[src/rtl/iq_sample_fifo_p.sv]
// Parametrised I/Q sample FIFO with a first-word-fall-through read port.
// Count is the single source of truth for the status flags. The sticky error
// flags record dropped pushes and pulls made while empty.
module iq_sample_fifo_p #(
    parameter int unsigned DATA_W = 24,
    parameter int unsigned DEPTH  = 8,
    parameter int unsigned AF_TH  = 6,
    parameter int unsigned AE_TH  = 1
) (
    input  logic                     Clk,
    input  logic                     Reset_n,
    input  logic                     PushIn,
    input  logic [DATA_W-1:0]        SampI,
    input  logic [DATA_W-1:0]        SampQ,
    input  logic                     PullOut,
    output logic [DATA_W-1:0]        OutI,
    output logic [DATA_W-1:0]        OutQ,
    output logic                     OutValid,
    output logic [$clog2(DEPTH):0]   Count,
    output logic                     Full,
    output logic                     Empty,
    output logic                     AlmostFull,
    output logic                     AlmostEmpty,
    output logic                     Overflow,
    output logic                     Underflow,
    input  logic                     ErrClr
);

    localparam int unsigned AW = $clog2(DEPTH);
    localparam int unsigned CW = AW + 1;

    logic [AW-1:0]         rd_ptr_q, rd_ptr_d;
    logic [AW-1:0]         wr_ptr_q, wr_ptr_d;
    logic [CW-1:0]         count_q, count_d;
    logic                  ovf_q, ovf_d;
    logic                  unf_q, unf_d;
    logic [2*DATA_W-1:0]   mem_q [DEPTH];

    logic                  is_full;
    logic                  is_empty;
    logic                  push_ok;
    logic                  pull_ok;
    logic [2*DATA_W-1:0]   head;

    assign is_full  = (count_q == CW'(DEPTH));
    assign is_empty = (count_q == '0);
    // A push into a full FIFO is fine when the head leaves on the same edge.
    assign push_ok  = PushIn & (~is_full | PullOut);
    assign pull_ok  = PullOut & ~is_empty;
    assign head     = mem_q[rd_ptr_q];

    // Next-state for pointers, occupancy and sticky error flags.
    always_comb begin
        rd_ptr_d = rd_ptr_q;
        wr_ptr_d = wr_ptr_q;
        count_d  = count_q;
        ovf_d    = ovf_q & ~ErrClr;
        unf_d    = unf_q & ~ErrClr;

        if (push_ok) begin
            wr_ptr_d = wr_ptr_q + AW'(1);
        end
        if (pull_ok) begin
            rd_ptr_d = rd_ptr_q + AW'(1);
        end

        if (push_ok && !pull_ok) begin
            count_d = count_q + CW'(1);
        end else if (pull_ok && !push_ok) begin
            count_d = count_q - CW'(1);
        end

        // A new error event wins over a same-cycle clear.
        if (PushIn && is_full && !PullOut) begin
            ovf_d = 1'b1;
        end
        if (PullOut && is_empty) begin
            unf_d = 1'b1;
        end
    end

    // State register with synchronous active-low reset.
    always_ff @(posedge Clk) begin
        if (!Reset_n) begin
            rd_ptr_q <= '0;
            wr_ptr_q <= '0;
            count_q  <= '0;
            ovf_q    <= 1'b0;
            unf_q    <= 1'b0;
        end else begin
            rd_ptr_q <= rd_ptr_d;
            wr_ptr_q <= wr_ptr_d;
            count_q  <= count_d;
            ovf_q    <= ovf_d;
            unf_q    <= unf_d;
        end
    end

    // Sample storage; deliberately not reset, writes are blocked during reset.
    always_ff @(posedge Clk) begin
        if (Reset_n && push_ok) begin
            mem_q[wr_ptr_q] <= {SampI, SampQ};
        end
    end

    // Output decode; the head is masked to zero when empty so unwritten
    // storage never reaches the outputs.
    always_comb begin
        OutI        = '0;
        OutQ        = '0;
        if (!is_empty) begin
            OutI = head[2*DATA_W-1:DATA_W];
            OutQ = head[DATA_W-1:0];
        end
        OutValid    = ~is_empty;
        Count       = count_q;
        Full        = is_full;
        Empty       = is_empty;
        AlmostFull  = (count_q >= CW'(AF_TH));
        AlmostEmpty = (count_q <= CW'(AE_TH));
        Overflow    = ovf_q;
        Underflow   = unf_q;
    end

endmodule
[config.mk]
export PLATFORM = asap7
export DESIGN_NAME = iq_sample_fifo_p
export DESIGN_NICKNAME = d
export VERILOG_FILES = /design/src/rtl/iq_sample_fifo_p.sv
export SDC_FILE = /design/constraint.sdc
export NUM_CORES = 1
export LEC_CHECK = 0
export ABC_AREA = 1
export BUFFER_PORTS_ARGS = -buffer_cell BUFx2_ASAP7_75t_R
export CAP_MARGIN = 15
export CORE_ASPECT_RATIO = 1.25
export CORE_UTILIZATION = 63
export CORNER = TC
export CTS_BUF_LIST = BUFx4_ASAP7_75t_R
export CTS_CLUSTER_DIAMETER = 50
export DETAILED_ROUTE_END_ITERATION = 6
export PLACE_DENSITY = 0.83
export SYNTH_ARGS = -nofsm -noshare
export SYNTH_HDL_FRONTEND = slang
export SYNTH_SLANG_ARGS = --single-unit
[constraint.sdc]
# times in ps, capacitances in fF
create_clock -name Clk -period 410 [get_ports Clk]
set_input_delay 20.5 -clock Clk [delete_from_list [all_inputs] [get_ports Clk]]
set_output_delay 20.5 -clock Clk [all_outputs]
set_load 0.5 [all_outputs]
[asap7_excerpts/config.mk]
# Some lines of asap7/config.mk
# A value set with ?= is a default, which the design's own settings replace.
export DONT_USE_CELLS          = *x1p*_ASAP7* *xp*_ASAP7*
export DONT_USE_CELLS          += SDF* ICG*
export IO_PLACER_H             ?= M4
export IO_PLACER_V             ?= M5
export MIN_ROUTING_LAYER       ?= M2
export MIN_CLK_ROUTING_LAYER   ?= M4
export MAX_ROUTING_LAYER       ?= M7
[asap7_excerpts/tech.lef]
# Some lines of asap7/lef/asap7_tech_1x_201209.lef
LAYER M1
  TYPE ROUTING ;
  DIRECTION VERTICAL ;
  PITCH 0.036 ;
  WIDTH 0.018 ;
END M1
LAYER M2
  TYPE ROUTING ;
  DIRECTION HORIZONTAL ;
  WIDTH 0.018 ;
  PITCH 0.045 0.036 ;
END M2
LAYER M3
  TYPE ROUTING ;
  DIRECTION VERTICAL ;
  PITCH 0.036 ;
  WIDTH 0.018 ;
END M3
LAYER M4
  TYPE ROUTING ;
  DIRECTION HORIZONTAL ;
  PITCH 0.048 ;
  WIDTH 0.024 ;
END M4
LAYER M5
  TYPE ROUTING ;
  DIRECTION VERTICAL ;
  PITCH 0.048 ;
  WIDTH 0.024 ;
END M5
LAYER M6
  TYPE ROUTING ;
  DIRECTION HORIZONTAL ;
  PITCH 0.064 ;
  WIDTH 0.032 ;
END M6
LAYER M7
  TYPE ROUTING ;
  DIRECTION VERTICAL ;
  PITCH 0.064 ;
  WIDTH 0.032 ;
  TYPE ROUTING ;
  DIRECTION VERTICAL ;
END M7
# Some lines of asap7/lef/asap7sc7p5t_28_R_1x_220121a.lef
SITE asap7sc7p5t
  CLASS CORE ;
  SIZE 0.054 BY 0.270 ;
END asap7sc7p5t
[asap7_excerpts/setRC.tcl]
# Some lines of asap7/setRC.tcl
# kohm/um and fF/um, for estimates until the routed wires are extracted.
set_layer_rc -layer M2 -resistance 4.62311E-02 -capacitance 1.84542E-01
set_layer_rc -layer M3 -resistance 3.63251E-02 -capacitance 1.53955E-01
set_layer_rc -layer M4 -resistance 2.03083E-02 -capacitance 1.89434E-01
set_layer_rc -layer M5 -resistance 1.93005E-02 -capacitance 1.71593E-01
set_layer_rc -layer M6 -resistance 1.18619E-02 -capacitance 1.76146E-01
set_layer_rc -layer M7 -resistance 1.25311E-02 -capacitance 1.47030E-01
set_wire_rc -signal -resistance 3.23151E-02 -capacitance 1.73323E-01
set_wire_rc -clock -resistance 5.13971E-02 -capacitance 1.44549E-01
[asap7_excerpts/cells.lib]
/* An excerpt, not the whole library; the values are those that the flow read. It holds, for a
   selection of cell families, the type with the most total area after synthesis of run 1. Some
   cells of the worst setup path after synthesis of run 1 are included. Delay tables are given for
   some arcs of that path, cut to the rows and columns near its slews and loads. Further tables are
   examples, with their first few index points only. Units and nominal conditions, the same in each
   file, are given once. Other cells, attributes and tables are omitted. */
/* asap7/lib/NLDM/asap7sc7p5t_AO_RVT_TT_nldm_211120.lib.gz */
library (asap7sc7p5t_AO_RVT_TT_nldm_211120) {
  delay_model : table_lookup;
  capacitive_load_unit (1,ff);
  leakage_power_unit : "1pW";
  time_unit : "1ps";
  voltage_unit : "1V";
  input_threshold_pct_fall : 50;
  input_threshold_pct_rise : 50;
  nom_temperature : 25;
  nom_voltage : 0.7;
  output_threshold_pct_fall : 50;
  output_threshold_pct_rise : 50;
  slew_lower_threshold_pct_fall : 10;
  slew_lower_threshold_pct_rise : 10;
  slew_upper_threshold_pct_fall : 90;
  slew_upper_threshold_pct_rise : 90;
  operating_conditions (PVT_0P7V_25C) {
    process : 1;
    temperature : 25;
    voltage : 0.7;
  }
  power_lut_template (power_template_7x7_x1) {
    variable_1 : input_transition_time;
    variable_2 : total_output_net_capacitance;
  }
  cell (AO21x1_ASAP7_75t_R) {
    area : 0.08748;
    leakage_power () {
      value : 121.333;
    }
    pin (Y) {
      direction : output;
      function : "(A1 * A2) + (B)";
      max_capacitance : 46.08;
      internal_power () {
        related_pin : "B";
        when : "(!A1 * !A2)";
        rise_power (power_template_7x7_x1) {
          index_1 ("5, 10");
          index_2 ("0.72, 1.44, 2.88");
          values ( \
            "0.101072, 0.105126, 0.108445", \
            "0.096912, 0.100737, 0.104178" \
          );
        }
      }
    }
    pin (A1) {
      direction : input;
      capacitance : 0.556025;
    }
    pin (A2) {
      direction : input;
      capacitance : 0.57002;
    }
    pin (B) {
      direction : input;
      capacitance : 0.570737;
    }
  }
}
/* asap7/lib/NLDM/asap7sc7p5t_INVBUF_RVT_TT_nldm_220122.lib.gz */
library (asap7sc7p5t_INVBUF_RVT_TT_nldm_211120) {
  lu_table_template (delay_template_7x7_x1) {
    variable_1 : input_net_transition;
    variable_2 : total_output_net_capacitance;
  }
  cell (BUFx2_ASAP7_75t_R) {
    area : 0.0729;
    leakage_power () {
      value : 136.426;
    }
    pin (Y) {
      direction : output;
      function : "A";
      max_capacitance : 92.16;
    }
    pin (A) {
      direction : input;
      capacitance : 0.534279;
    }
  }
  cell (INVx3_ASAP7_75t_R) {
    area : 0.0729;
    pin (Y) {
      direction : output;
      function : "!A";
      max_capacitance : 92.16;
      timing () {
        related_pin : "A";
        timing_sense : negative_unate;
        timing_type : combinational;
        cell_fall (delay_template_7x7_x1) {
          index_1 ("40, 80");
          index_2 ("5.76, 11.52");
          values ( \
            "19.9901, 28.1584", \
            "26.7309, 38.0251" \
          );
        }
      }
    }
    pin (A) {
      direction : input;
      capacitance : 1.76686;
    }
  }
}
/* asap7/lib/NLDM/asap7sc7p5t_OA_RVT_TT_nldm_211120.lib.gz */
library (asap7sc7p5t_OA_RVT_TT_nldm_211120) {
  lu_table_template (delay_template_7x7_x1) {
    variable_1 : input_net_transition;
    variable_2 : total_output_net_capacitance;
  }
  cell (OAI21x1_ASAP7_75t_R) {
    area : 0.11664;
    pin (Y) {
      direction : output;
      function : "(!A1 * !A2) + (!B)";
      max_capacitance : 46.08;
      timing () {
        related_pin : "A2";
        timing_sense : negative_unate;
        timing_type : combinational;
        cell_rise (delay_template_7x7_x1) {
          index_1 ("10, 20");
          index_2 ("5.76, 11.52");
          values ( \
            "31.3675, 53.6559", \
            "34.0502, 56.3046" \
          );
        }
      }
    }
    pin (A1) {
      direction : input;
      capacitance : 1.1124;
    }
    pin (A2) {
      direction : input;
      capacitance : 0.952497;
    }
    pin (B) {
      direction : input;
      capacitance : 1.25069;
    }
  }
}
/* asap7/lib/NLDM/asap7sc7p5t_SEQ_RVT_TT_nldm_220123.lib */
library (asap7sc7p5t_SEQ_RVT_TT_nldm_220123) {
  lu_table_template (delay_template_7x7) {
    variable_1 : input_net_transition;
    variable_2 : total_output_net_capacitance;
  }
  power_lut_template (passive_power_template_7x1) {
    variable_1 : input_transition_time;
  }
  cell (DFFHQNx1_ASAP7_75t_R) {
    area : 0.2916;
    leakage_power () {
      value : 229.737;
    }
    pin (QN) {
      direction : output;
      function : "IQN";
      max_capacitance : 46.08;
      timing () {
        related_pin : "CLK";
        timing_sense : non_unate;
        timing_type : rising_edge;
        cell_rise (delay_template_7x7) {
          index_1 ("5, 10, 20");
          index_2 ("1.44, 2.88, 5.76");
          values ( \
            "51.7585, 59.6949, 73.0025", \
            "53.4897, 61.4278, 74.7336", \
            "56.7494, 64.6866, 77.9935" \
          );
        }
      }
    }
    pin (CLK) {
      direction : input;
      capacitance : 0.474736;
      internal_power () {
        when : "(!D * !QN)";
        fall_power (passive_power_template_7x1) {
          index_1 ("5, 10");
          values ( \
            "0.573837, 0.570405" \
          );
        }
      }
    }
    pin (D) {
      direction : input;
      capacitance : 0.558822;
    }
    ff (IQN,IQNN) {
      clocked_on : "CLK";
      next_state : "!D";
    }
  }
}
/* asap7/lib/NLDM/asap7sc7p5t_SIMPLE_RVT_TT_nldm_211120.lib.gz */
library (asap7sc7p5t_SIMPLE_RVT_TT_nldm_211120) {
  lu_table_template (delay_template_7x7_x1) {
    variable_1 : input_net_transition;
    variable_2 : total_output_net_capacitance;
  }
  cell (NAND2x1_ASAP7_75t_R) {
    area : 0.08748;
    leakage_power () {
      value : 91.2355;
    }
    pin (Y) {
      direction : output;
      function : "(!A) + (!B)";
      max_capacitance : 46.08;
    }
    pin (A) {
      direction : input;
      capacitance : 0.990183;
    }
    pin (B) {
      direction : input;
      capacitance : 0.990331;
    }
  }
  cell (NOR2x1_ASAP7_75t_R) {
    area : 0.08748;
    pin (Y) {
      direction : output;
      function : "(!A * !B)";
      max_capacitance : 46.08;
      timing () {
        related_pin : "B";
        timing_sense : negative_unate;
        timing_type : combinational;
        cell_fall (delay_template_7x7_x1) {
          index_1 ("40, 80");
          index_2 ("0.72, 1.44, 2.88");
          values ( \
            "15.2783, 19.5744, 26.2043", \
            "20.1884, 25.9605, 35.1044" \
          );
        }
      }
    }
    pin (A) {
      direction : input;
      capacitance : 1.00136;
    }
    pin (B) {
      direction : input;
      capacitance : 1.01718;
    }
  }
}
Yosys cells after proc, flatten, opt, wreduce, memory -nomap -nowiden --
Memory sizes are Yosys's and may differ from the RTL's. A register that Yosys moved wholly into a read port is not among the register bits. Index checks and enable logic that the tools add are counted.
Word-level totals: flip-flop bits (word level) 12, bits in latches 0, RAM bits 384, memory bits (read-only) 0, input port bits 53, output and inout port bits 59, word-level logic and storage cells 42, memories 1
Memory list:
- mem_q | depth 8, bits a word 48, read ports 1, clocked after memory_dff 1, write ports 1, line 37 | logic [2*DATA_W-1:0] mem_q [DEPTH];
Operators by class: $add $sub $neg 4, $mul 0, div/mod/pow operators 0, magnitude comparators 2, equality and inequality tests 1, shift-type cells 0, mux-type cells 10, bitwise logic cells 8, reductions and logical operators 11
Operators by type and width (count):
- $mux W24 | 2
- $mux W4 | 2
- $add A3 B1 Y3 const B | 2
- $logic_and A1 B1 Y1 | 6
- $mux W3 | 2
- $add A4 B1 Y4 const B | 1
- $and A1 B1 Y1 | 4
- $eq A4 B4 Y1 const B | 1
- $ge A4 B3 Y1 const B | 1
- $le A4 B1 Y1 const B | 1
- $logic_not A4 Y1 | 1
- $mux W1 | 4
- $sub A4 B1 Y4 const B | 1
- $logic_not A1 Y1 | 3
- $not A1 Y1 | 3
- $reduce_bool A2 Y1 | 1
- $or A1 B1 Y1 | 1

Logic depth before layout (Yosys ltp) --
Gate-level depths: netlist of run 1.
depth in word-level cells 8, gate-level depth with buffers 10, mapped depth without buffers 8

Least setup slack after synthesis of run 1 --
No wires, ideal clock.
path type reg2reg, start register count_q[2] (netlist: Count[2]), end memory mem_q[1][31] (netlist bit), library setup time 20.3 ps, arrival time 292.6 ps, data required time 389.7 ps, setup slack 97.1 ps, cell stages (with the launch flop) 10, buffers on the path 2, clock period less this slack 312.9 ps, cells stage by stage DFFHQNx1 > INVx3 > NOR2x1 > NAND2x1 > OAI21x1 > NOR2x1 > BUFx3 > BUFx3 > AO21x1 > NAND2x2
On the way: longest elaborated chain between the ends 7
Ends and longest elaborated chain:
- from (decl) | line 34 | logic [CW-1:0] count_q, count_d;
- from (signal assigned) | line 93 | count_q <= count_d;
- $eq A4 B4 Y1 | line 45 | assign is_full = (count_q == CW'(DEPTH));
- $not A1 Y1 | line 48 | assign push_ok = PushIn & (~is_full | PullOut);
- $or A1 B1 Y1 | line 48
- $and A1 B1 Y1 | line 48
- $logic_and A1 B1 Y1 | line 101 | if (Reset_n && push_ok) begin
- $mux W1 | line 101
- $mux W1 (implied by the code) | line 102 | mem_q[wr_ptr_q] <= {SampI, SampQ};
- to (decl) | line 37
No other way between the ends.

Use of the excerpt's cells after synthesis of run 1 --
Cells by type:
- DFFHQNx1 | count 399, area of all instances 116.348 µm²
- AO21x1 | count 769, area of all instances 67.272 µm²
- NAND2x1 | count 575, area of all instances 50.301 µm²
- BUFx2 | count 192, area of all instances 13.997 µm²
- OAI21x1 | count 54, area of all instances 6.299 µm²
- NOR2x1 | count 63, area of all instances 5.511 µm²
- INVx3 | count 1, area of all instances 0.073 µm²
- types not in the excerpt (19) | count 448, area of all instances 60.157 µm²
- total | count 2501, area of all instances 319.958 µm²

Cell delays on the worst setup path before layout of run 1 --
No wires, ideal clock.
Start of the path: path type reg2reg, launch clock arrival 0.0 ps
Arcs:
- DFFHQNx1 | timing arc CLK -> QN, transitions rise -> rise, slew at the input 0.0 ps, load capacitance 4.95 fF, arc delay 67.5 ps
- INVx3 | timing arc A -> Y, transitions rise -> fall, slew at the input 54.1 ps, load capacitance 6.17 fF, arc delay 23.0 ps
- NOR2x1 | timing arc B -> Y, transitions fall -> rise, slew at the input 26.0 ps, load capacitance 0.99 fF, arc delay 14.8 ps
- NAND2x1 | timing arc B -> Y, transitions rise -> fall, slew at the input 18.3 ps, load capacitance 0.95 fF, arc delay 10.7 ps
- OAI21x1 | timing arc A2 -> Y, transitions fall -> rise, slew at the input 12.2 ps, load capacitance 8.06 fF, arc delay 40.9 ps
- NOR2x1 | timing arc B -> Y, transitions rise -> fall, slew at the input 75.7 ps, load capacitance 1.79 fF, arc delay 27.5 ps
- BUFx3 | timing arc A -> Y, transitions fall -> fall, slew at the input 29.4 ps, load capacitance 5.85 fF, arc delay 31.1 ps
- BUFx3 | timing arc A -> Y, transitions fall -> fall, slew at the input 18.1 ps, load capacitance 11.44 fF, arc delay 33.7 ps
- AO21x1 | timing arc A1 -> Y, transitions fall -> fall, slew at the input 29.9 ps, load capacitance 2.04 fF, arc delay 32.4 ps
- NAND2x2 | timing arc B -> Y, transitions fall -> rise, slew at the input 18.6 ps, load capacitance 0.56 fF, arc delay 10.9 ps
End of the path: arrival time 292.6 ps, data required time 389.7 ps, setup slack 97.1 ps

==> run metrics, run 1 <==
outcome=completed; buffers from clock root to sink, at most=3; CP Class=flop to output port; core area=504 sq um; Synth Flop Type=DFFHQNx1; Routed WL=approximately 7000 um; synth unique cells=26; die area=603 sq um; CP Max Fanout=73; YS warnings=1; Antenna diodes=0; drt first pass iters=4; most common cell after layout, fill and taps aside=AO21x1; cell count after synthesis=between 2k and 3k; overall global routing resource usage=0.135; M3 WL post-DR=3730 um; final worst slack=a little under 4 ps; CTS tree=built; static leakage=314 nW; CTS buffer count=slightly below 70; Clk Tree Root Cell=BUFx4; CP max stage delay=96 ps; first-pass GRT wire length=10600 um; Final TNS setup=0 ps; drt wl/cell=2.40 um; WL M2=2230 um; routed vias=between 20k and 25k; placed inst area=317 sq um; final setup violation count=0; Finished Cell Area=348 sq um; antenna-violating nets left=0; WL M4=923 um; CP cell instances=BUFx12f > AO21x1 > AO21x1 > NAND2x1 > OAI21x1 > NOR2x1 > BUFx2; number of global-route vias before repair=21.4k; critical path data arrival time=386 ps; min-delay worst type=primary input to flop; initial core utilization=0.634; Mapped Nets=2554; max-cap violations=0; Yosys top cell area share=0.364; Final Critical Period=between 400 and 500 ps; crit share post-route=0.991; slew margin rel.=0.114; Worst Path Required=approximately 390 ps; Critical Path Source Type=flop; synthesis-stage register bit count=approximately 400; Avg Cell Area, Syn=0.128 sq um; buffers added on ports=111; Worst path most repeated cell=AO21x1; FMAX=2460 MHz; drt drc=0; RSZ-0062 raised after global routing=true; Critical Path Sink Type=output port; Die H=27.2 um; skew final=6.94 ps; placer congestion estimate=0.549; critical path's slowest cell=DFFHQNx3; Initial DRC Count=474; DPL Wire Length=3780 um; synth-to-layout area growth=8.77%; Cell Rows=93; Tightest Pin Transition=284 ps; FFs w/ async S/R, synth=0; grt ovf=0; Reg clk slew, reported paths=18 ps; Final Power=3.55 mW; layout cell share with drive strength beyond 1=0.221; number of I/O pins=112; Pwr Density=10200 nW/um^2; Pins Over Slew Limit=0; Skew-Pair Late Insertion Delay=between 100 and 150 ps; largest net degree at the start of global routing=120; # clock sinks=399; most frequent cells in the layout=769 x AO21x1, 573 x NAND2x1, 394 x DFFHQNx1; VDD IR max=~3.2 mV; Vias/cell=7.89; Nets=2757; worst slack, placed=45.6 ps; Yosys top cell by area=DFFHQNx1; Mapped Area=320 sq um; H-tree depth=3; die width=22.2 um; register area share after synthesis=0.364; final hold vios=0; top post-synthesis cells by area=DFFHQNx1 36%, AO21x1 21%, NAND2x1 16%
[where the power goes]
part | leakage (nW) | internal [mW] | total (mW) | switching [mW]
logic | 212 | 0.495 | 1.05 | 0.553
registers | 89.2 | 1.53 | 1.66 | 0.123
clock network | 12.2 | 0.425 | 0.843 | 0.418
total | 314 | 2.45 | 3.55 | 1.09
[registers in the layout (all words and copies together) (netlist names), named ones only]
| register | cells |
|---|---|
| Count | 4 |
| Overflow | 1 |
| Underflow | 1 |
| mem_q | 384 |
| rd_ptr_q | 3 |
| wr_ptr_q | 3 |
[layout make-up]
class / instances / area, sq um
clock buffer: 97 / 9.90
inverter: 22 / 1.28
multi-input combinational: 1807 / 179
timing repair buffer: 403 / 35.3
fill: 2498 / 156
timing repair inverter: 2 / 0.175
clock inverter: 11 / 0.656
tap: 186 / 5.42
sequential: 399 / 116
[worst max-delay path, delay by kind of cell (launching register included)]
| kind | cells | cell delay, ps |
|---|---|---|
| buffers and inverters | 2 | 60 |
| AND/OR/NAND/NOR | 2 | 36 |
| AO/OA/AOI/OAI | 3 | 72 |
| flip-flops | 1 | 96 |
[path summary, 6_finish.rpt]
check / startpoint / endpoint / slack (ps) / depth (start not counted)
worst min-delay path: SampQ[16] / mem_q[7][16] / 13 / 6
worst max-delay path: flop / OutQ[11] / 4 / 7
worst max register to register: Count[2] / mem_q[6][21] / 21 / 9
worst min register to register: mem_q[3][47] / mem_q[3][47] / 62 / 2
[through the flow]
stage	std cells	hold slack [ps]	utilization
6_report	2927	12.8	0.690
5_1_grt	2927	4.29	0.690
4_1_cts	2900	6.27	0.682
3_5_place_dp	2578	53.4	0.628
3_3_place_gp	2578	52.9	0.628
2_1_floorplan	2501	33.2	-
[cells in the mapped netlist (8+ instances only)]
library cell    n
DFFHQNx1      399
AO21x1        769
BUFx3          38
NOR2x1         63
BUFx2         192
BUFx12f         8
OAI21x1        54
BUFx6f         17
AOI21x1         9
NAND2x2        61
AND3x1         53
NAND3x1       197
NAND2x1       575
INVx1          20
BUFx4f         12
[what timing repair did]
action | CTS | global route
pin swaps | 0 | 5
hold buffers | 214 | 0
endpoints found under the setup margin | 47 | 46
gates cloned | 0 | 9
gates resized for setup | 16 | 21
hold endpoints to repair | 398 | 0
setup buffers | 0 | 18
[cells by family after synthesis]
logic type | share of synthesized area
and+or+nand+nor | 0.322
buffers and inverters | 0.0779
xor gates and xnor gates | 0.00150
DFF | 0.364
AOI/OAI and AO/OA | 0.235
[layer usage]
metal	vias to the layer above	global-route usage	part of all wire
M2	12500	0.296	0.32
M6	0	0	0
M4	177	0.0243	0.13
M5	0	0.0284	0.022
M3	1643	0.302	0.53
M1	8745	-	-
M7	-	0	0
Power figures use the tool's default switching activity.
==> run 2, diff against run 1 <==
==> constraint.sdc (replaced) <==
# times in ps, capacitances in fF
create_clock -name Clk -period 379 [get_ports Clk]
set_input_delay 18.95 -clock Clk [delete_from_list [all_inputs] [get_ports Clk]]
set_output_delay 18.95 -clock Clk [all_outputs]
set_load 0.5 [all_outputs]
==> run 2 against run 1 <==
Effect of this change:
- the run now ends with slew limit, setup timing unresolved
- setup slack worse by 52 ps
- critical endpoint is now mem_q[0][13]
- sequential share of layout area down 0.71 points
- largest power group unchanged
- register-to-register slack worse by 69 ps
- highest routed layer is now M6
==> run metrics, run 2 (synthesis results as in run 1) <==
core area=504 sq um (unchanged); Critical Path Source Type=flop; capture point of the worst reg-to-reg path=mem_q[0][13]; buffers from clock root to sink, at most=3 (unchanged); Hold Path Stages=5 (-1); Cell Rows=93 (unchanged); most frequent cells in the layout=769 x AO21x1, 574 x NAND2x1, 395 x DFFHQNx1; max FFs per register=384 (unchanged); CTS buffer count=69 (unchanged); CP bufs+invs=2 (unchanged); CP Max Fanout=96 (+32%); Worst Path Required=464 ps (+75 ps); Reg clk slew, reported paths=19 ps (about the same); Worst path most repeated cell=NAND2x1; sequential share of power=0.451 (-0.016); crit path from=Count[0]; placer congestion estimate=0.545 (-0.86%); final setup violation count=66 (+66); fin cells=2956 (+0.99%); Antenna diodes=0 (unchanged); Tightest Pin Transition=327 ps (+43.5 ps); number of global-route vias before repair=21.5k (+0.64%); outcome=finished, violations left; Clk Tree Root Cell=BUFx4; Pwr Density=11200 nW/um^2 (+9.6%); slew margin rel.=-0.0219 (-0.136); first-pass GRT wire length=10900 um (+2.8%); Biggest register=mem_q; Logic pwr share=0.308 (+0.013); CP Class=flop to flop; critical path's slowest cell=AO21x1; critical path data arrival time=513 ps (+127 ps); drt first pass iters=6 (+2); DPL Wire Length=3750 um (-0.85%); min-delay worst type=primary input to flop; overall global routing resource usage=0.140 (+0.00488); Nets=2778 (+0.76%); Hold EP=Count[1]; skew final=7.26 ps (+0.316 ps); WL M4=1030 um (+11%); final hold vios=0 (unchanged); crit share post-route=1.13; Crit path max-delay family=compound AO/OA/AOI/OAI gates; clock network fraction of total power=0.241 (+0.003); die area=603 sq um (unchanged); reg2reg path depth=8 (-1); Routed WL=7430 um (+5.6%); M3 WL post-DR=3890 um (+4.3%); Initial DRC Count=439 (-7.4%); # fillers=2374 (-5.0%); CP max stage delay=67 ps (-29 ps); r2r setup slk=-49 ps (-69 ps); H-tree depth=3 (unchanged); Min-Delay Startpoint=Reset_n; FMAX=about 2300 MHz; Final Critical Period=428 ps; Die H=27.2 um (unchanged); drt wl/cell=2.51 um (+4.6%); Sw Ratio=0.306 (-0.00281); largest net degree at the start of global routing=98 (-18%); Skew-Pair Late Insertion Delay=103 ps (about the same); antenna-violating nets left=0 (unchanged); most common cell after layout, fill and taps aside=AO21x1; Int Pwr=2.76 mW (+12%); grt ovf=0 (unchanged); die width=22.2 um (unchanged); # clock sinks=399 (unchanged); Critical Path Sink Type=flop; placed cell count=2582 (+0.16%); CTS tree=built; WL M2=2300 um (+3.1%); routed vias=23.4k (+1.5%); static leakage=331 nW (+5.6%); worst slack, placed=26.7 ps (-18.9 ps); max-cap violations=0 (unchanged); buffers added on ports=111 (unchanged); layout cell share with drive strength beyond 1=0.229 (+0.00743); RR Startpoint=Count[0]; failing checks=slew limit, setup timing; Pins Over Slew Limit=26 (+26); initial core utilization=0.634 (unchanged); synth-to-layout area growth=11.1%; CP cell instances=BUFx3 > AND2x2 > NAND2x1 > OAI21x1 > NOR2x2 > BUFx10 > AO21x1 > NAND2x1; Vias/cell=7.93 (+0.48%); drt drc=0 (unchanged); VDD IR max=3.59 mV (+12%); number of I/O pins=112 (unchanged); Final TNS setup=-1001 ps (-1001 ps); final worst slack=-48.6 ps (-52.5 ps); RSZ-0062 raised after global routing=true; total net switching power=1.21 mW (+11%)
[run 2: cell count changes in the layout (fill, tap and decap cells not counted), moves of 2 or more]
| cell | before | now |
|---|---|---|
| BUFx4 | 99 | 106 |
| INVx4 | 2 | 0 |
| BUFx8 | 1 | 4 |
| BUFx2 | 325 | 284 |
| BUFx6f | 20 | 28 |
| BUFx12f | 4 | 13 |
| BUFx3 | 36 | 71 |
| BUFx16f | 4 | 10 |
| INVx6 | 0 | 3 |
| BUFx10 | 7 | 9 |
[run 2: power groups by stage]
stage               logic, mW  registers [mW]  clock network [mW]
finish                   1.22            1.79               0.958
CTS                      1.14            1.79               0.952
floorplan               0.937            1.81                   0
global placement         1.04            1.83                   0
global route             1.27            1.80               0.999
detailed placement       1.06            1.84                   0
[run 2: repair_timing]
action,in CTS,in global routing
hold buffers,208,0
resized for setup,34,75
endpoints found under the hold margin,399,0
setup buffers,7,19
pin swaps,5,35
cloned,8,16
endpoints found under the setup margin,49,57
[run 2: worst max-delay path by stage]
stage	end	slack, ps	depth (start not counted)
global route	OutQ[0]	-26	8
finish	mem_q[0][13]	-49	8
floorplan	mem_q[1][31]	66	9
detailed placement	mem_q[1][13]	27	9
CTS	OutQ[21]	-15	7
global placement	mem_q[1][13]	31	9
[run 2: metal layers]
layer  global-route usage  part of all wire  up-vias
M7                      0                 0        -
M6                      0           0.00054        0
M5                 0.0285             0.028        2
M4                 0.0253              0.14      216
M3                  0.314              0.52     1782
M2                  0.307              0.31    12600
M1                      -                 -     8795
[run 2: metrics by stage]
step	util	instance area, sq um	hold WS (ps)	power [mW]
after CTS	0.689	348	1.33	3.88
after global placement	0.629	317	51.1	2.87
after detailed placement	0.629	317	52.2	2.89
after global routing	0.705	356	1.36	4.07
after floorplan	-	320	31.7	2.75
final	0.705	356	6.05	3.97
[run 2: area by class of cell]
class | instances | area (sq um) | share of cell area
repair inverters | 2 | 0.233 | 0.000656
clock inverters | 10 | 0.598 | 0.00168
clock buffers | 106 | 10.8 | 0.0304
flip-flops and latches | 399 | 116 | 0.327
multi-input cells | 1807 | 179 | 0.503
repair buffers | 424 | 42.0 | 0.118
well taps | 186 | 5.42 | 0.0153
inverters | 22 | 1.25 | 0.00353
[run 2: worst reg2reg max path, stage by stage, from the launching register on]
cell and delay, ps:
DFFHQNx2 64, BUFx3 29, AND2x2 25, NAND2x1 12, OAI21x1 36, NOR2x2 25, BUFx10 39, AO21x1 166
NAND2x1 14
==> run 3, diff against run 2 <==
--- a/config.mk
+++ b/config.mk
@@ -15,6 +15,7 @@
 export CTS_CLUSTER_DIAMETER = 50
 export DETAILED_ROUTE_END_ITERATION = 6
 export PLACE_DENSITY = 0.83
+export SKIP_CTS_REPAIR_TIMING = 1
 export SYNTH_ARGS = -nofsm -noshare
 export SYNTH_HDL_FRONTEND = slang
 export SYNTH_SLANG_ARGS = --single-unit
==> run 3 against run 2 <==
Effect of this change:
- register-to-register slack gained 3 ps
- largest cell class unchanged
- the run ends with setup timing unresolved
- maximum frequency is 0.63% higher
- first-iteration DRC count fell by 2.3%
- critical path type unchanged
- combinational power about the same
==> run metrics, run 3 (synthesis results as in run 1) <==
Hold WS=7.15 ps (+1.10 ps); FMAX=2350 MHz (+0.63%); Biggest register=mem_q; Finished Cell Area=355 sq um (-0.16%); number of global-route vias before repair=20.1k (-6.5%); Vias/cell=7.96 (+0.34%); drt drc=0 (unchanged); drt first pass iters=6 (unchanged); min-delay worst type=primary input to flop; Initial DRC Count=429 (-2.3%); most common cell after layout, fill and taps aside=AO21x1; Min-Delay Startpoint=Reset_n; Critical Path Source Type=flop; first-pass GRT wire length=10200 um (-6.9%); synth-to-layout area growth=10.9%; initial core utilization=0.634 (unchanged); overall global routing resource usage=0.129 (-0.0106); # fillers=2375 (+0.042%); Reg clk slew, reported paths=19 ps (about the same); failing checks=setup timing; drt wl/cell=2.49 um (-0.79%); Die H=27.2 um (unchanged); Routed WL=7370 um (-0.79%); Pins Over Slew Limit=0 (-100%); CP max stage delay=70 ps (+4 ps); Hold EP=Count[2]; r2r setup slk=-46 ps (+3 ps); Antenna diodes=0 (unchanged); # clock sinks=399 (unchanged); final hold vios=0 (unchanged); max FFs per register=384 (unchanged); CP Max Fanout=96 (unchanged); Hold Path Stages=5 (unchanged); die area=603 sq um (unchanged); routed vias=23.5k (+0.34%); Final Critical Period=425 ps (-2.66 ps); most frequent cells in the layout=769 x AO21x1, 573 x NAND2x1, 394 x DFFHQNx1; core area=504 sq um (unchanged); RR Startpoint=Count[2]; VDD IR max=3.87 mV (+7.8%); Worst Path Required=464 ps (about the same); slew margin rel.=0.0410 (+0.0629); Critical Path Sink Type=flop; H-tree depth=3 (unchanged); buffers from clock root to sink, at most=3 (unchanged); layout cell share with drive strength beyond 1=0.230 (+0.000722); utilization after layout=0.704 (-0.00113); reg2reg path depth=9 (+1); Worst path most repeated cell=NAND2x1; Skew-Pair Late Insertion Delay=103 ps (about the same); worst slack, placed=26.7 ps (unchanged); critical path's slowest cell=DFFHQNx2; top sig layer=M5; WL M4=1060 um (+3.3%); grt ovf=0 (unchanged); CTS buffer count=69 (unchanged); Nets=2778 (unchanged); WL M2=2260 um (-1.8%); largest net degree at the start of global routing=115 (+17%); antenna-violating nets left=0 (unchanged); final worst slack=-46.0 ps (+2.66 ps); number of I/O pins=112 (unchanged); Clk Tree Root Cell=BUFx4; CTS tree=built; Cell Rows=93 (unchanged); CP cell instances=BUFx3 > INVx3 > NOR2x1 > NAND2x1 > OAI21x1 > NOR2x2 > BUFx10 > AO21x1 > NAND2x1; max-cap violations=0 (unchanged); Tightest Pin Transition=307 ps (-20.1 ps); Final Power=3.98 mW (+0.17%); buffers added on ports=111 (unchanged); capture point of the worst reg-to-reg path=mem_q[0][13]; static leakage=328 nW (-0.93%); RSZ-0062 raised after global routing=true; placer congestion estimate=0.545 (unchanged); Pwr Density=11200 nW/um^2 (+0.33%); M3 WL post-DR=3880 um (-0.23%); CP Class=flop to flop; placed inst area=317 sq um (unchanged); outcome=finished, violations left; crit share post-route=1.12 (-0.00703); DPL Wire Length=3750 um (unchanged); die width=22.2 um (unchanged); critical path data arrival time=510 ps (-3 ps); final setup violation count=75 (+14%); skew final=7.62 ps (+0.356 ps)
## run 3: cell count changes in the layout (fill, tap and decap cells not counted), sizes merged
cell | previous run | this run
INV | 34 | 33
BUF | 530 | 531
## run 3: layout make-up
class,count,area (sq um),area share
Multi-Input combinational cell,1807,179,0.504
Timing Repair inverter,1,0.0875,0.000246
Clock inverter,10,0.598,0.00168
Inverter,22,1.24,0.00349
Sequential cell,399,116,0.328
Tap cell,186,5.42,0.0153
Timing Repair Buffer,425,41.5,0.117
Clock buffer,106,10.8,0.0305
## run 3: routing by layer
metal	GRT usage	vias to the layer above
M7	0	-
M2	0.288	12700
M3	0.284	1820
M5	0.0287	0
M1	-	8795
M4	0.0251	189
M6	0	0
## run 3: worst max path at each step
stage          cells past startpoint  slack, ps     start            to
3_5_place_dp                       9         27  Count[2]  mem_q[1][13]
3_3_place_gp                       9         31  Count[2]  mem_q[1][13]
2_1_floorplan                      9         66  Count[2]  mem_q[1][31]
4_1_cts                            7        -50  Count[0]       OutQ[1]
5_1_grt                            7        -40      flop       OutQ[9]
6_report                           9        -46  Count[2]  mem_q[0][13]
## run 3: where the power goes
part | switching (mW) | leakage, nW | internal [mW]
Clock | 0.456 | 13.2 | 0.501
Combinational | 0.626 | 226 | 0.602
Sequential | 0.134 | 89.2 | 1.66
Total | 1.22 | 328 | 2.76
## run 3: through the flow
stage                     instances  TNS (ps)
after floorplan                2501         0
after global placement         2582         0
after detailed placement       2582         0
after CTS                      2698     -1862
after global routing           2956     -1361
final                          2956     -1468
## run 3: critical path, delay by kind of cell, from the launching register on
kind | cells | cell delay (ps)
buffers and inverters | 3 | 81
DFF | 1 | 70
and+or+nand+nor | 4 | 61
AOI/OAI and AO/OA | 2 | 99
